### src/rtl/pc_seq.sv
// Program-counter sequencer: picks the next fetch address from increment, branch,
// call or return, with a return-address stack and stall/halt freezing of fetch.
module pc_seq #(
  parameter int          PC_W        = 9,
  parameter int          TGT_W       = 8,
  parameter int          STACK_DEPTH = 4,
  parameter int unsigned START_ADDR  = 0
) (
  input  logic                               clk,
  input  logic                               reset,
  input  logic                               stall,
  input  logic                               halt_req,
  input  logic                               br_en,
  input  logic                               cond,
  input  logic                               br_rel,
  input  logic                               call,
  input  logic                               ret,
  input  logic [TGT_W-1:0]                   target,
  output logic [PC_W-1:0]                    PC,
  output logic [$clog2(STACK_DEPTH+1)-1:0]   sp,
  output logic                               halted,
  output logic                               stack_ovf,
  output logic                               stack_unf
);

  localparam int SP_W = $clog2(STACK_DEPTH + 1);

  typedef enum logic {
    S_RUN  = 1'b0,
    S_HALT = 1'b1
  } state_t;

  state_t            state, state_nxt;
  logic [PC_W-1:0]   stack [STACK_DEPTH];
  logic [PC_W-1:0]   pc_nxt, pc_inc, tos, rel_off;
  logic [SP_W-1:0]   sp_nxt;
  logic              push_en, ovf_nxt, unf_nxt;
  logic signed [TGT_W-1:0] tgt_s;

  assign pc_inc  = PC + PC_W'(1);
  assign tgt_s   = target;
  // Size cast of a signed operand sign-extends the relative offset.
  assign rel_off = PC_W'(tgt_s);
  assign halted  = (state == S_HALT);

  // Top-of-stack read: entry sp-1, selected without narrowing sp.
  always_comb begin
    tos = '0;
    for (int i = 0; i < STACK_DEPTH; i++) begin
      if (SP_W'(i + 1) == sp) tos = stack[i];
    end
  end

  always_comb begin
    state_nxt = state;
    pc_nxt    = PC;
    sp_nxt    = sp;
    push_en   = 1'b0;
    ovf_nxt   = stack_ovf;
    unf_nxt   = stack_unf;
    if (state == S_RUN && !stall) begin
      if (halt_req) begin
        state_nxt = S_HALT;
      end else if (ret) begin
        if (sp != '0) begin
          pc_nxt = tos;
          sp_nxt = sp - SP_W'(1);
        end else begin
          unf_nxt = 1'b1;
          pc_nxt  = pc_inc;
        end
      end else if (call) begin
        pc_nxt = PC_W'(target);
        if (sp == SP_W'(STACK_DEPTH)) begin
          ovf_nxt = 1'b1;
        end else begin
          push_en = 1'b1;
          sp_nxt  = sp + SP_W'(1);
        end
      end else if (br_en && cond) begin
        pc_nxt = br_rel ? (PC + rel_off) : PC_W'(target);
      end else begin
        pc_nxt = pc_inc;
      end
    end
  end

  always_ff @(posedge clk) begin
    if (reset) begin
      state     <= S_RUN;
      PC        <= PC_W'(START_ADDR);
      sp        <= '0;
      stack_ovf <= 1'b0;
      stack_unf <= 1'b0;
    end else begin
      state     <= state_nxt;
      PC        <= pc_nxt;
      sp        <= sp_nxt;
      stack_ovf <= ovf_nxt;
      stack_unf <= unf_nxt;
    end
  end

  // Stack contents need no reset; only sp defines which entries are live.
  always_ff @(posedge clk) begin
    for (int i = 0; i < STACK_DEPTH; i++) begin
      if (push_en && sp == SP_W'(i)) stack[i] <= pc_inc;
    end
  end

endmodule

### config.mk
export PLATFORM = ihp-sg13g2
export DESIGN_NAME = pc_seq
export DESIGN_NICKNAME = d
export VERILOG_FILES = /design/src/rtl/pc_seq.sv
export SDC_FILE = /design/constraint.sdc
export NUM_CORES = 1
export LEC_CHECK = 0
export ABC_AREA = 1
export BUFFER_PORTS_ARGS = -buffer_cell sg13g2_buf_1
export CAP_MARGIN = 20
export CORE_AREA = 18 18 114 117
export DETAILED_ROUTE_END_ITERATION = 10
export DIE_AREA = 0 0 132 135
export PLACE_DENSITY = 0.81
export SLEW_MARGIN = 20
export SYNTH_ARGS = -nofsm -noshare
export SYNTH_HDL_FRONTEND = slang
export SYNTH_SLANG_ARGS = --single-unit
### constraint.sdc
create_clock -name clk -period 1.9 [get_ports clk]
set_input_delay 0.19 -clock clk [delete_from_list [all_inputs] [get_ports clk]]
set_output_delay 0.19 -clock clk [all_outputs]
set_load 0.005 [all_outputs]
### ihp-sg13g2_excerpts/config.mk
# Excerpt of ihp-sg13g2/config.mk
# A value set with ?= is a default, which the design's own settings replace.
export DONT_USE_CELLS += \
sg13g2_lgcp_1 \
sg13g2_sighold \
sg13g2_slgcp_1 \
sg13g2_dfrbp_2
export IO_PLACER_V ?= Metal2
export IO_PLACER_H ?= Metal3
export MIN_ROUTING_LAYER    ?= Metal2
export MAX_ROUTING_LAYER    ?= Metal5
### ihp-sg13g2_excerpts/tech.lef
# Excerpt of ihp-sg13g2/lef/sg13g2_tech.lef
LAYER Metal2
  TYPE ROUTING ;
  DIRECTION VERTICAL ;
  PITCH 0.48 ;
  WIDTH 0.20 ;
END Metal2
LAYER Metal3
  TYPE ROUTING ;
  DIRECTION HORIZONTAL ;
  PITCH 0.42 ;
  WIDTH 0.20 ;
END Metal3
LAYER Metal4
  TYPE ROUTING ;
  DIRECTION VERTICAL ;
  PITCH 0.48 ;
  WIDTH 0.20 ;
END Metal4
LAYER Metal5
  TYPE ROUTING ;
  DIRECTION HORIZONTAL ;
  PITCH 0.42 ;
  WIDTH 0.20 ;
END Metal5
# Excerpt of ihp-sg13g2/lef/sg13g2_stdcell.lef
SITE CoreSite
  CLASS CORE ;
  SIZE 0.48 BY 3.78 ;
END CoreSite
### ihp-sg13g2_excerpts/setRC.tcl
# Excerpt of ihp-sg13g2/setRC.tcl
# Resistance in kohm and capacitance in pF, per um of wire. Final timing uses extracted values instead.
set_layer_rc -layer Metal2 -resistance 2.53519E-03 -capacitance 1.69121E-04
set_layer_rc -layer Metal3 -resistance 1.54329E-03 -capacitance 1.82832E-04
set_layer_rc -layer Metal4 -resistance 6.31424E-04 -capacitance 1.66454E-04
set_layer_rc -layer Metal5 -resistance 6.84051E-04 -capacitance 8.57431E-05
set_wire_rc -signal -resistance 2.07259E-03 -capacitance 1.73072E-04
set_wire_rc -clock -resistance 2.48603E-03 -capacitance 1.44812E-04
### ihp-sg13g2_excerpts/cells.lib
/* Excerpt of the cell library that the flow read, with its values unchanged. Cells: for some kinds
   of gate, the type with the most instances after synthesis (run 1). It also covers part of the
   worst setup path after layout (run 1). Some of that path's arcs have their delay table, with only
   the index points near the path's slews and loads. Everything else is left out. */
/* ihp-sg13g2/lib/sg13g2_stdcell_typ_1p20V_25C.lib */
library (sg13g2_stdcell_typ_1p20V_25C) {
  delay_model : table_lookup;
  capacitive_load_unit (1,pf);
  leakage_power_unit : "1pW";
  time_unit : "1ns";
  voltage_unit : "1V";
  nom_temperature : 25;
  nom_voltage : 1.2;
  operating_conditions (sg13g2_stdcell_typ_1p20V_25C) {
    process : 1;
    temperature : 25;
    voltage : 1.2;
  }
  lu_table_template (TIMING_DELAY_7x7ds1) {
    variable_1 : input_net_transition;
    variable_2 : total_output_net_capacitance;
  }
  cell (sg13g2_a21oi_1) {
    area : 9.072;
    cell_leakage_power : 114.477;
    pin (Y) {
      direction : "output";
      function : "!((A1*A2)+B1)";
      timing () {
        related_pin : "A2";
        timing_sense : negative_unate;
        timing_type : combinational;
        cell_fall (TIMING_DELAY_7x7ds1) {
          index_1 ("0.0966, 0.174, 0.3294");
          index_2 ("0.001, 0.0234");
          values ( \
            "0.0725252, 0.175583", \
            "0.0914559, 0.207923", \
            "0.117786, 0.261257" \
          );
        }
      }
    }
    pin (A1) {
      direction : "input";
      capacitance : 0.00301392;
      rise_capacitance : 0.00298592;
      fall_capacitance : 0.00304192;
    }
    pin (A2) {
      direction : "input";
      capacitance : 0.00304949;
      rise_capacitance : 0.00309582;
      fall_capacitance : 0.00300316;
    }
    pin (B1) {
      direction : "input";
      capacitance : 0.00287829;
      rise_capacitance : 0.0029488;
      fall_capacitance : 0.00280779;
    }
  }
  cell (sg13g2_dfrbpq_1) {
    area : 48.9888;
    cell_leakage_power : 510.516;
    pin (Q) {
      direction : "output";
      function : "IQ";
      timing () {
        related_pin : "CLK";
        timing_sense : non_unate;
        timing_type : rising_edge;
        cell_rise (TIMING_DELAY_7x7ds1) {
          index_1 ("0.0186, 0.0966");
          index_2 ("0.0234, 0.039, 0.0648");
          values ( \
            "0.221556, 0.264872, 0.336742", \
            "0.259702, 0.303134, 0.374646" \
          );
        }
      }
    }
    pin (CLK) {
      direction : "input";
      capacitance : 0.00276968;
      rise_capacitance : 0.00296935;
      fall_capacitance : 0.00253673;
    }
    pin (D) {
      direction : "input";
      capacitance : 0.00141962;
      rise_capacitance : 0.00140953;
      fall_capacitance : 0.00142972;
    }
    pin (RESET_B) {
      direction : "input";
      capacitance : 0.00508666;
      rise_capacitance : 0.00509659;
      fall_capacitance : 0.00507838;
    }
    ff (IQ,IQN) {
      clear : "RESET_B'";
      clocked_on : "CLK";
      next_state : "D";
    }
  }
  cell (sg13g2_inv_1) {
    area : 5.4432;
    cell_leakage_power : 63.0032;
    pin (Y) {
      direction : "output";
      function : "!(A)";
      timing () {
        related_pin : "A";
        timing_sense : negative_unate;
        timing_type : combinational;
        cell_fall (TIMING_DELAY_7x7ds1) {
          index_1 ("0.0186, 0.0966");
          index_2 ("0.001, 0.0234, 0.039");
          values ( \
            "0.0198838, 0.0721482, 0.106608", \
            "0.0396842, 0.11785, 0.155482" \
          );
        }
      }
    }
    pin (A) {
      direction : "input";
      capacitance : 0.00286745;
      rise_capacitance : 0.0029192;
      fall_capacitance : 0.00281571;
    }
  }
  cell (sg13g2_nand2_1) {
    area : 7.2576;
    cell_leakage_power : 81.2456;
    pin (Y) {
      direction : "output";
      function : "!(A*B)";
    }
    pin (A) {
      direction : "input";
      capacitance : 0.00288593;
      rise_capacitance : 0.00292764;
      fall_capacitance : 0.00284422;
    }
    pin (B) {
      direction : "input";
      capacitance : 0.00297812;
      rise_capacitance : 0.00309603;
      fall_capacitance : 0.0028602;
    }
  }
  cell (sg13g2_nand2_2) {
    area : 10.8864;
    pin (Y) {
      direction : "output";
      function : "!(A*B)";
      timing () {
        related_pin : "A";
        timing_sense : negative_unate;
        timing_type : combinational;
        cell_rise (TIMING_DELAY_7x7ds1) {
          index_1 ("0.0186, 0.0966, 0.174");
          index_2 ("0.001, 0.0468");
          values ( \
            "0.0204448, 0.0866931", \
            "0.0389719, 0.129352", \
            "0.0479238, 0.162963" \
          );
        }
      }
    }
    pin (A) {
      direction : "input";
      capacitance : 0.00559162;
      rise_capacitance : 0.00568422;
      fall_capacitance : 0.00549903;
    }
    pin (B) {
      direction : "input";
      capacitance : 0.00571313;
      rise_capacitance : 0.00595231;
      fall_capacitance : 0.00547395;
    }
  }
  cell (sg13g2_nor2_1) {
    area : 7.2576;
    cell_leakage_power : 82.9235;
    pin (Y) {
      direction : "output";
      function : "!(A+B)";
      timing () {
        related_pin : "B";
        timing_sense : negative_unate;
        timing_type : combinational;
        cell_rise (TIMING_DELAY_7x7ds1) {
          index_1 ("0.0186, 0.0966, 0.174");
          index_2 ("0.001, 0.0234");
          values ( \
            "0.0354437, 0.167884", \
            "0.0583183, 0.203188", \
            "0.0706742, 0.236449" \
          );
        }
      }
    }
    pin (A) {
      direction : "input";
      capacitance : 0.00304068;
      rise_capacitance : 0.00301218;
      fall_capacitance : 0.00306918;
    }
    pin (B) {
      direction : "input";
      capacitance : 0.00291906;
      rise_capacitance : 0.00299277;
      fall_capacitance : 0.00284534;
    }
  }
}
Cells and area after synthesis (run 1), for the excerpt's cell types.
Cells by type: nand2_1 (count 57, area 413.7 µm²); dfrbpq_1 (count 51, area 2498.4 µm²); nor2_1 (count 42, area 304.8 µm²); inv_1 (count 42, area 228.6 µm²); a21oi_1 (count 40, area 362.9 µm²); nand2_2 (count 14, area 152.4 µm²); types not in the excerpt (21) (count 120, area 1353.0 µm²); total (count 366, area 5313.8 µm²).

Cell delays on the worst setup path of the routed design (run 1). With extracted wires. A load is pins plus wire; the timer also models wire resistance, so a delay can differ from the table's value at that load.

Path type: register to register. Clock arrival at the launching flip-flop: 0.2278 ns.

Arcs: dfrbpq_1 (timing arc CLK to Q, edge in and out rise to rise, wire delay to the input 0.0000 ns, slew at the input 0.0469 ns, fanout 8, load capacitance 0.0536 pF, cell delay 0.3188 ns); nand2_2 (timing arc A to Y, edge in and out rise to fall, wire delay to the input 0.0011 ns, slew at the input 0.2217 ns, fanout 2, load capacitance 0.0125 pF, cell delay 0.1048 ns); nor2b_2 (timing arc A to Y, edge in and out fall to rise, wire delay to the input 0.0001 ns, slew at the input 0.0780 ns, fanout 2, load capacitance 0.0136 pF, cell delay 0.0867 ns); nand2_2 (timing arc A to Y, edge in and out rise to fall, wire delay to the input 0.0001 ns, slew at the input 0.0794 ns, fanout 2, load capacitance 0.0110 pF, cell delay 0.0695 ns); nor2_2 (timing arc B to Y, edge in and out fall to rise, wire delay to the input 0.0001 ns, slew at the input 0.0529 ns, fanout 2, load capacitance 0.0106 pF, cell delay 0.0718 ns); nand2_2 (timing arc A to Y, edge in and out rise to fall, wire delay to the input 0.0001 ns, slew at the input 0.0642 ns, fanout 3, load capacitance 0.0138 pF, cell delay 0.0715 ns); nor2_1 (timing arc B to Y, edge in and out fall to rise, wire delay to the input 0.0002 ns, slew at the input 0.0590 ns, fanout 1, load capacitance 0.0050 pF, cell delay 0.0719 ns); inv_1 (timing arc A to Y, edge in and out rise to fall, wire delay to the input 0.0001 ns, slew at the input 0.0644 ns, fanout 3, load capacitance 0.0147 pF, cell delay 0.0726 ns); nor2_2 (timing arc B to Y, edge in and out fall to rise, wire delay to the input 0.0002 ns, slew at the input 0.0593 ns, fanout 2, load capacitance 0.0107 pF, cell delay 0.0743 ns); inv_1 (timing arc A to Y, edge in and out rise to fall, wire delay to the input 0.0001 ns, slew at the input 0.0656 ns, fanout 1, load capacitance 0.0078 pF, cell delay 0.0523 ns); nand2_2 (timing arc A to Y, edge in and out fall to rise, wire delay to the input 0.0001 ns, slew at the input 0.0377 ns, fanout 5, load capacitance 0.0252 pF, cell delay 0.0629 ns); inv_1 (timing arc A to Y, edge in and out rise to fall, wire delay to the input 0.0002 ns, slew at the input 0.0677 ns, fanout 2, load capacitance 0.0080 pF, cell delay 0.0537 ns); nand2_1 (timing arc A to Y, edge in and out fall to rise, wire delay to the input 0.0001 ns, slew at the input 0.0387 ns, fanout 1, load capacitance 0.0038 pF, cell delay 0.0367 ns); nand4_1 (timing arc A to Y, edge in and out rise to fall, wire delay to the input 0.0000 ns, slew at the input 0.0425 ns, fanout 1, load capacitance 0.0061 pF, cell delay 0.1066 ns); a221oi_1 (timing arc B1 to Y, edge in and out fall to rise, wire delay to the input 0.0001 ns, slew at the input 0.1067 ns, fanout 1, load capacitance 0.0038 pF, cell delay 0.1504 ns); a21oi_1 (timing arc A2 to Y, edge in and out rise to fall, wire delay to the input 0.0000 ns, slew at the input 0.1232 ns, fanout 1, load capacitance 0.0072 pF, cell delay 0.1087 ns).

Arrival time: 1.7435 ns. Data required time: 2.0073 ns. Slack: 0.2637 ns.

==> results of run 1 <==
-- placed cells by master, fill, tap and decap left out, drive strengths merged, types with 7 or more instances in the layout --
cell type	count
nor2	46
buf	59
inv	48
tiehi	51
nand3	12
nor3	10
nand2	71
a221oi	11
a21oi	40
xnor2	7
o21ai	29
a22oi	15
dfrbpq	51
-- area by class of cell --
type	instances	area, sq um	share of cell area [%]
Sequential cell	51	2498	40.96
Multi-Input combinational cell	265	2475	40.57
Tie cell	51	370.1	6.068
Timing Repair Buffer	50	362.9	5.949
Inverter	43	235.9	3.867
Clock buffer	9	130.6	2.142
Clock inverter	5	27.22	0.4462
-- registers in the layout, summed over array words and instances (netlist names) --
| name | flops |
|---|---|
| stack_unf | 1 |
| halted | 1 |
| PC | 9 |
| stack | 36 |
| stack_ovf | 1 |
| sp | 3 |
-- worst max-delay path, delay by kind of cell, from the launching register on --
family	cells	cell delay [ns]
AND/OR/NAND/NOR	10	0.75
buffers and inverters	3	0.17
AO/OA/AOI/OAI	2	0.26
flip-flops	1	0.32
-- metal layers --
layer,GRT usage [%],vias up
Metal1,-,1446
Metal2,21.73,1214
Metal3,12.86,96
Metal4,0.4368,3
Metal5,0,-
-- metrics by stage --
stage,cells,instance area [sq um]
final,474,6100
after global routing,474,6100
after CTS,474,6100
after detailed placement,460,5942
after global placement,460,5942
after floorplan,416,5677
-- logic make-up (layout without fill, tap and decap cells) --
logic type | after synthesis | in the layout | synth area share, %
mux | 4 | 4 | 1.366
other cells | 1 | 51 | 0.1366
compound gates | 98 | 98 | 18.56
simple gates | 150 | 150 | 23.08
buf+inv | 49 | 107 | 6.283
flops | 51 | 51 | 47.02
xor+xnor | 13 | 13 | 3.551
-- worst paths after layout --
| path | start | endpoint | slack, ns | cells after the start |
|---|---|---|---|---|
| worst min register to register | stack_unf$_SDFFE_PP0P_ | stack_unf$_SDFFE_PP0P_ | 0.29 | 2 |
| worst min-delay path | reset | halted$_SDFFE_PP0P_ | 0.12 | 2 |
| worst max register to register | PC[0]$_SDFFE_PP0P_ | PC[7]$_SDFFE_PP0P_ | 0.26 | 15 |
| worst max-delay path | PC[0]$_SDFFE_PP0P_ | PC[7]$_SDFFE_PP0P_ | 0.26 | 15 |
-- power by group through the flow --
stage / Sequential (mW) / Combinational, mW / Clock (mW)
after floorplan: 1.67 / 0.189 / 0
after global placement: 1.68 / 0.247 / 0
after detailed placement: 1.68 / 0.257 / 0
after CTS: 1.66 / 0.259 / 0.429
after global routing: 1.67 / 0.296 / 0.468
final: 1.66 / 0.263 / 0.415
==> summary.md, run 1 <==
| Metric | Value |
|---|---|
| Status | completed |
| Root Driver | buf_4 |
| Resized cells post-CTS | 0 |
| Power Density | 384.0 nW/um^2 |
| Site Rows | 25 |
| Initial antenna violation count | 0 |
| CTS tree | built |
| CTS Sinks | approximately 50 |
| HPWL Detailed | around 8400 um |
| Via density | about 5.8 |
| Clk Latency, worst-skew pair | between 0.2 and 0.25 ns |
| GRT Util Overall | under 10% |
| Die area | 17820 sq um |
| Setup Skew | 0.003521 ns |
| Worst-path cell chain | nand2_2 > nor2b_2 > nand2_2 > nor2_2 > nand2_2 > nor2_1 > inv_1 > nor2_2 > inv_1 > nand2_2 > inv_1 > nand2_1 > nand4_1 > a221oi_1 > a21oi_1 |
| Largest cells by area after synthesis | dfrbpq_1, nand2_1, a21oi_1 |
| Num ports | 32 |
| Crit path time final | ~1.6 ns |
| Final hold vios | 0 |
| CP required | 2.01 ns |
| Die height | between 100 and 150 um |
| Pins over their fanout limit | 0 |
| Wire length on Metal3 | between 4000 and 5000 um |
| ANT cells | 0 |
| N_taps | 0 |
| Core Box Area | approximately 9000 sq um |
| Synth Warn # | 1 |
| Slew Viols, Final | 0 |
| Gr ovfl total | 0 |
| # setup viols final | 0 |
| Fin Hold WS | 0.1247 ns |
| Worst slew pin tran | about 0.46 ns |
| Lkg Pwr | about 200 nW |
| Seq pwr share | 71.0% |
| Share of cells above drive strength 1 | 6.118% |
| CP dominant cell by count | nand2_2 |
| Peak VDD IR | approximately 3.7 mV |
| Mapped Cells | 366 |
| Synth unique cells | 27 |
| DRT Wirelength | 10510 um |
| Worst slack at placement | between 0.2 and 0.3 ns |
| Mapped cell area | about 5300 sq um |
| Internal | 1.893 mW |
| Clock power frac | between 10% and 20% |
| Mean area per synthesized cell | roughly 15 sq um |
| Post-CTS Setup Inserts | 0 |
| Kind of start point of the critical path | flop |
| Num CTS Buffers | 9 |
| Area leader, netlist | dfrbpq_1 |
| Crit share post-route | roughly 86% |
| Initial core utilization | roughly 59% |
| Final nets | roughly 490 |
| Psw | 0.4492 mW |
| Slowest-stage cell, CP | dfrbpq_1 |
| Synth cell count leaders | nand2_1, dfrbpq_1, inv_1, nor2_1, a21oi_1 |
| Arrival time worst endpoint | between 1.5 and 2 ns |
| ANT nets after route | 0 |
| Final RePlAce weighted congestion | 0.4847 |
| Metal4 WL | about 570 um |
| Final setup TNS | 0 ns |
| Clock tree buffer depth | 2 |
| CTS clk-pin slew, worst paths | ~0.050 ns |
| DRT Metal2 WL | about 5400 um |
| Worst Path Max Fanout | 8 |
| Drt drc | 0 |
| Final core utilization | about two thirds |
| Crit Path Class | flop to flop |
| H-tree depth | 3 |
| Top Layer Used | Metal5 |
| Port-buffer cells | 31 |
| Via count | between 2k and 3k |
| F_max | a little over 600 MHz |
| Worst setup margin | around 0.26 ns |
| Maxcap violations | 0 |
| RSZ-0062 raised after global routing | no |
| Layout filler cell count | 468 |
| Layout area overhead | 14.78% |
| Sequential-to-total area share from yosys stat | between 40% and 50% |
| WL/cell | about 22 um |
| Vias in the first global route | around 2.7k |
| Power, Total | 2.342 mW |
| Setup crit end kind | flop |
| Top-count cell post-synth | nand2_1 |
| DR iter-0 viols | roughly 150 |
| First-pass detailed-route iteration total | 4 |
| Hold Path Class | input port to flop |
| Worst rel slew slack | approximately 82% |
| Switch share | between 10% and 20% |
| First-pass GRT wire length | 16860 um |
| Die width | around 130 um |
| Post-CTS Hold Buffers | 0 |
| Synth top area share | about 47% |
| CP peak stage delay | 0.32 ns |
| Most common flop cell mapped by yosys | dfrbpq_1 |
| Pin count of the biggest net entering global routing | 9 |
| Number of synthesized register bits | 51 |
| Share of total power in combinational logic | 11.2% |
Power figures use the tool's default switching activity.
==> inputs of run 2 (changes only) <==
--- a/config.mk
+++ b/config.mk
@@ -8,10 +8,12 @@
 export ABC_AREA = 1
 export BUFFER_PORTS_ARGS = -buffer_cell sg13g2_buf_1
 export CAP_MARGIN = 20
-export CORE_AREA = 18 18 114 117
+export CELL_PAD_IN_SITES_DETAIL_PLACEMENT = 0
+export CELL_PAD_IN_SITES_GLOBAL_PLACEMENT = 1
+export CORE_AREA = 18 18 127 130
 export DETAILED_ROUTE_END_ITERATION = 10
-export DIE_AREA = 0 0 132 135
-export PLACE_DENSITY = 0.81
+export DIE_AREA = 0 0 145 148
+export PLACE_DENSITY_LB_ADDON = 0.1
 export SLEW_MARGIN = 20
 export SYNTH_ARGS = -nofsm -noshare
 export SYNTH_HDL_FRONTEND = slang
==> summary.md, run 2 (synthesis results as in run 1) <==
| Metric | Value |
|---|---|
| Layout area overhead | 15.60% |
| Worst rel slew slack | 82.83% |
| Power, Total | around 2.3 mW |
| Lkg Pwr | approximately 370 nW |
| H-tree depth | 3 |
| Wire length on Metal3 | between 4000 and 5000 um |
| Core Box Area | approximately 12000 sq um |
| Peak VDD IR | 7.951 mV |
| Reg2Reg Depth | 15 |
| DRT Wirelength | 10420 um |
| Num ports | 32 |
| Hold Path Class | input port to flop |
| CTS tree | built |
| CP peak stage delay | 0.27 ns |
| R2R setup slack | around 0.3 ns |
| Final hold vios | 0 |
| Fin Hold WS | about 0.09 ns |
| Clock tree buffer depth | 2 |
| CP dominant cell by count | nand2_2 |
| Hold path startpoint | reset |
| RSZ-0062 raised after global routing | no |
| Kind of start point of the critical path | flop |
| Power Density | 381.5 nW/um^2 |
| DR iter-0 viols | 113 |
| Resized cells post-CTS | 0 |
| Die width | between 100 and 150 um |
| Non-Filler Instances | between 400 and 500 |
| Post-CTS Setup Inserts | 0 |
| F_max | approximately 630 MHz |
| Final setup TNS | 0 ns |
| Worst setup margin | about 0.31 ns |
| Status | completed |
| Worst Path Max Fanout | 6 |
| Top Layer Used | Metal4 |
| Most frequent cells in the layout | nand2_1, buf_1, dfrbpq_1, tiehi, inv_1 |
| Maxcap violations | 0 |
| Port-buffer cells | 31 |
| Final instance area | around 6100 sq um |
| Largest reg by FF count | stack |
| Metal4 WL | between 100 and 150 um |
| Pins over their fanout limit | 0 |
| CTS Sinks | 51 |
| N_taps | 0 |
| Slowest-stage cell, CP | dfrbpq_1 |
| Drt drc | 0 |
| Pin count of the biggest net entering global routing | 9 |
| Regs by FF count | stack: 36 flops, PC: 9 flops, sp: 3 flops |
| WL/cell | roughly 22 um |
| RR Endpoint | PC[7]$_SDFFE_PP0P_ |
| Setup Skew | roughly 0.007 ns |
| GRT Util Overall | between 7 and 8% |
| Die height | 148 um |
| Crit Path Class | flop to flop |
| Worst-path cell chain | nand2_2 > nor2b_2 > nand2_2 > nor2_2 > nand2_2 > nor2_1 > inv_1 > nor2_2 > inv_1 > nand2_2 > inv_1 > nand2_1 > nand4_1 > a221oi_1 > a21oi_1 |
| Root Driver | buf_4 |
| Post-place instance area | approximately 6000 sq um |
| ANT cells | 0 |
| Clk Latency, worst-skew pair | 0.23 ns |
| Final core utilization | roughly half |
| R2r startpoint | PC[1]$_SDFFE_PP0P_ |
| Placed cells | about 470 |
| Register area | between 2000 and 2500 sq um |
| Die area | approximately 21000 sq um |
| Worst slack at placement | roughly 0.34 ns |
| Arrival time worst endpoint | roughly 1.7 ns |
| Initial antenna violation count | 0 |
| Commonest non-fill, non-tap cell in the layout | nand2_1 |
| Multi-input gate area | ~2500 sq um |
| Via density | 5.598 |
| Worst Hold Endpoint | halted$_SDFFE_PP0P_ |
| Post-CTS Hold Buffers | 0 |
| Worst slew pin tran | 0.4305 ns |
| CTS clk-pin slew, worst paths | ~0.050 ns |
| ANT nets after route | 0 |
| First-pass GRT wire length | 17040 um |
| Crit path time final | roughly 1.6 ns |
| Num CTS Buffers | 9 |
| HPWL Detailed | between 8000 and 9000 um |
| # setup viols final | 0 |
| CP required | 2.01 ns |
| Share of cells above drive strength 1 | under 10% |
| Via count | between 2k and 3k |
| Setup crit end kind | flop |
| Hold path cells | 2 |
| Final nets | between 400 and 500 |
| Final RePlAce weighted congestion | just under 0.5 |
| DRT Metal2 WL | 5307 um |
| Vias in the first global route | around 2.8k |
| Crit share post-route | 83.91% |
| First-pass detailed-route iteration total | 4 |
| Layout filler cell count | around 740 |
| Gr ovfl total | 0 |
| Slew Viols, Final | 0 |
| Initial core utilization | 44.69% |
| Site Rows | 29 |
| Max reg flops | 36 |
==> run 2: cell types whose count changed in the layout (fill, tap and decap cells not counted) <==
| cell | change |
|---|---|
| buf_1 | +6 |
==> run 2: area by class of cell <==
class | instances | share of cell area, %
Inverter | 43 | 3.839
Clock inverter | 5 | 0.4430
Sequential cell | 51 | 40.67
Timing Repair Buffer | 56 | 6.615
Multi-Input combinational cell | 265 | 40.28
Tie cell | 51 | 6.025
Clock buffer | 9 | 2.126
==> run 2: worst max-delay path by stage <==
stage                     slack, ns            endpoint  depth (start not counted)          startpoint
after floorplan                0.53  PC[8]$_SDFFE_PP0P_                         17  PC[0]$_SDFFE_PP0P_
after CTS                      0.33  PC[7]$_SDFFE_PP0P_                         15  PC[1]$_SDFFE_PP0P_
after detailed placement       0.34  PC[7]$_SDFFE_PP0P_                         15  PC[1]$_SDFFE_PP0P_
final                          0.31  PC[7]$_SDFFE_PP0P_                         15  PC[1]$_SDFFE_PP0P_
after global routing           0.16  PC[7]$_SDFFE_PP0P_                         15  PC[1]$_SDFFE_PP0P_
after global placement         0.35  PC[7]$_SDFFE_PP0P_                         15  PC[1]$_SDFFE_PP0P_
==> run 2: worst max-delay path: cells and delay by family, from the launching register on <==
family          cells  cell delay (ns)
simple gates       10             0.73
compound gates      2             0.29
buf+inv             3             0.18
flops               1             0.27
==> run 2: routing by layer <==
metal / GRT usage (%) / vias up
Metal2: 17.32 / 1199
Metal3: 11.66 / 27
Metal1: - / 1461
Metal4: 0 / 0
Metal5: 0 / -
==> run 2: power by group <==
part / internal (mW) / switching [mW]
combinational: 0.0974 / 0.162
clock: 0.183 / 0.240
sequential: 1.61 / 0.0481
total: 1.89 / 0.450
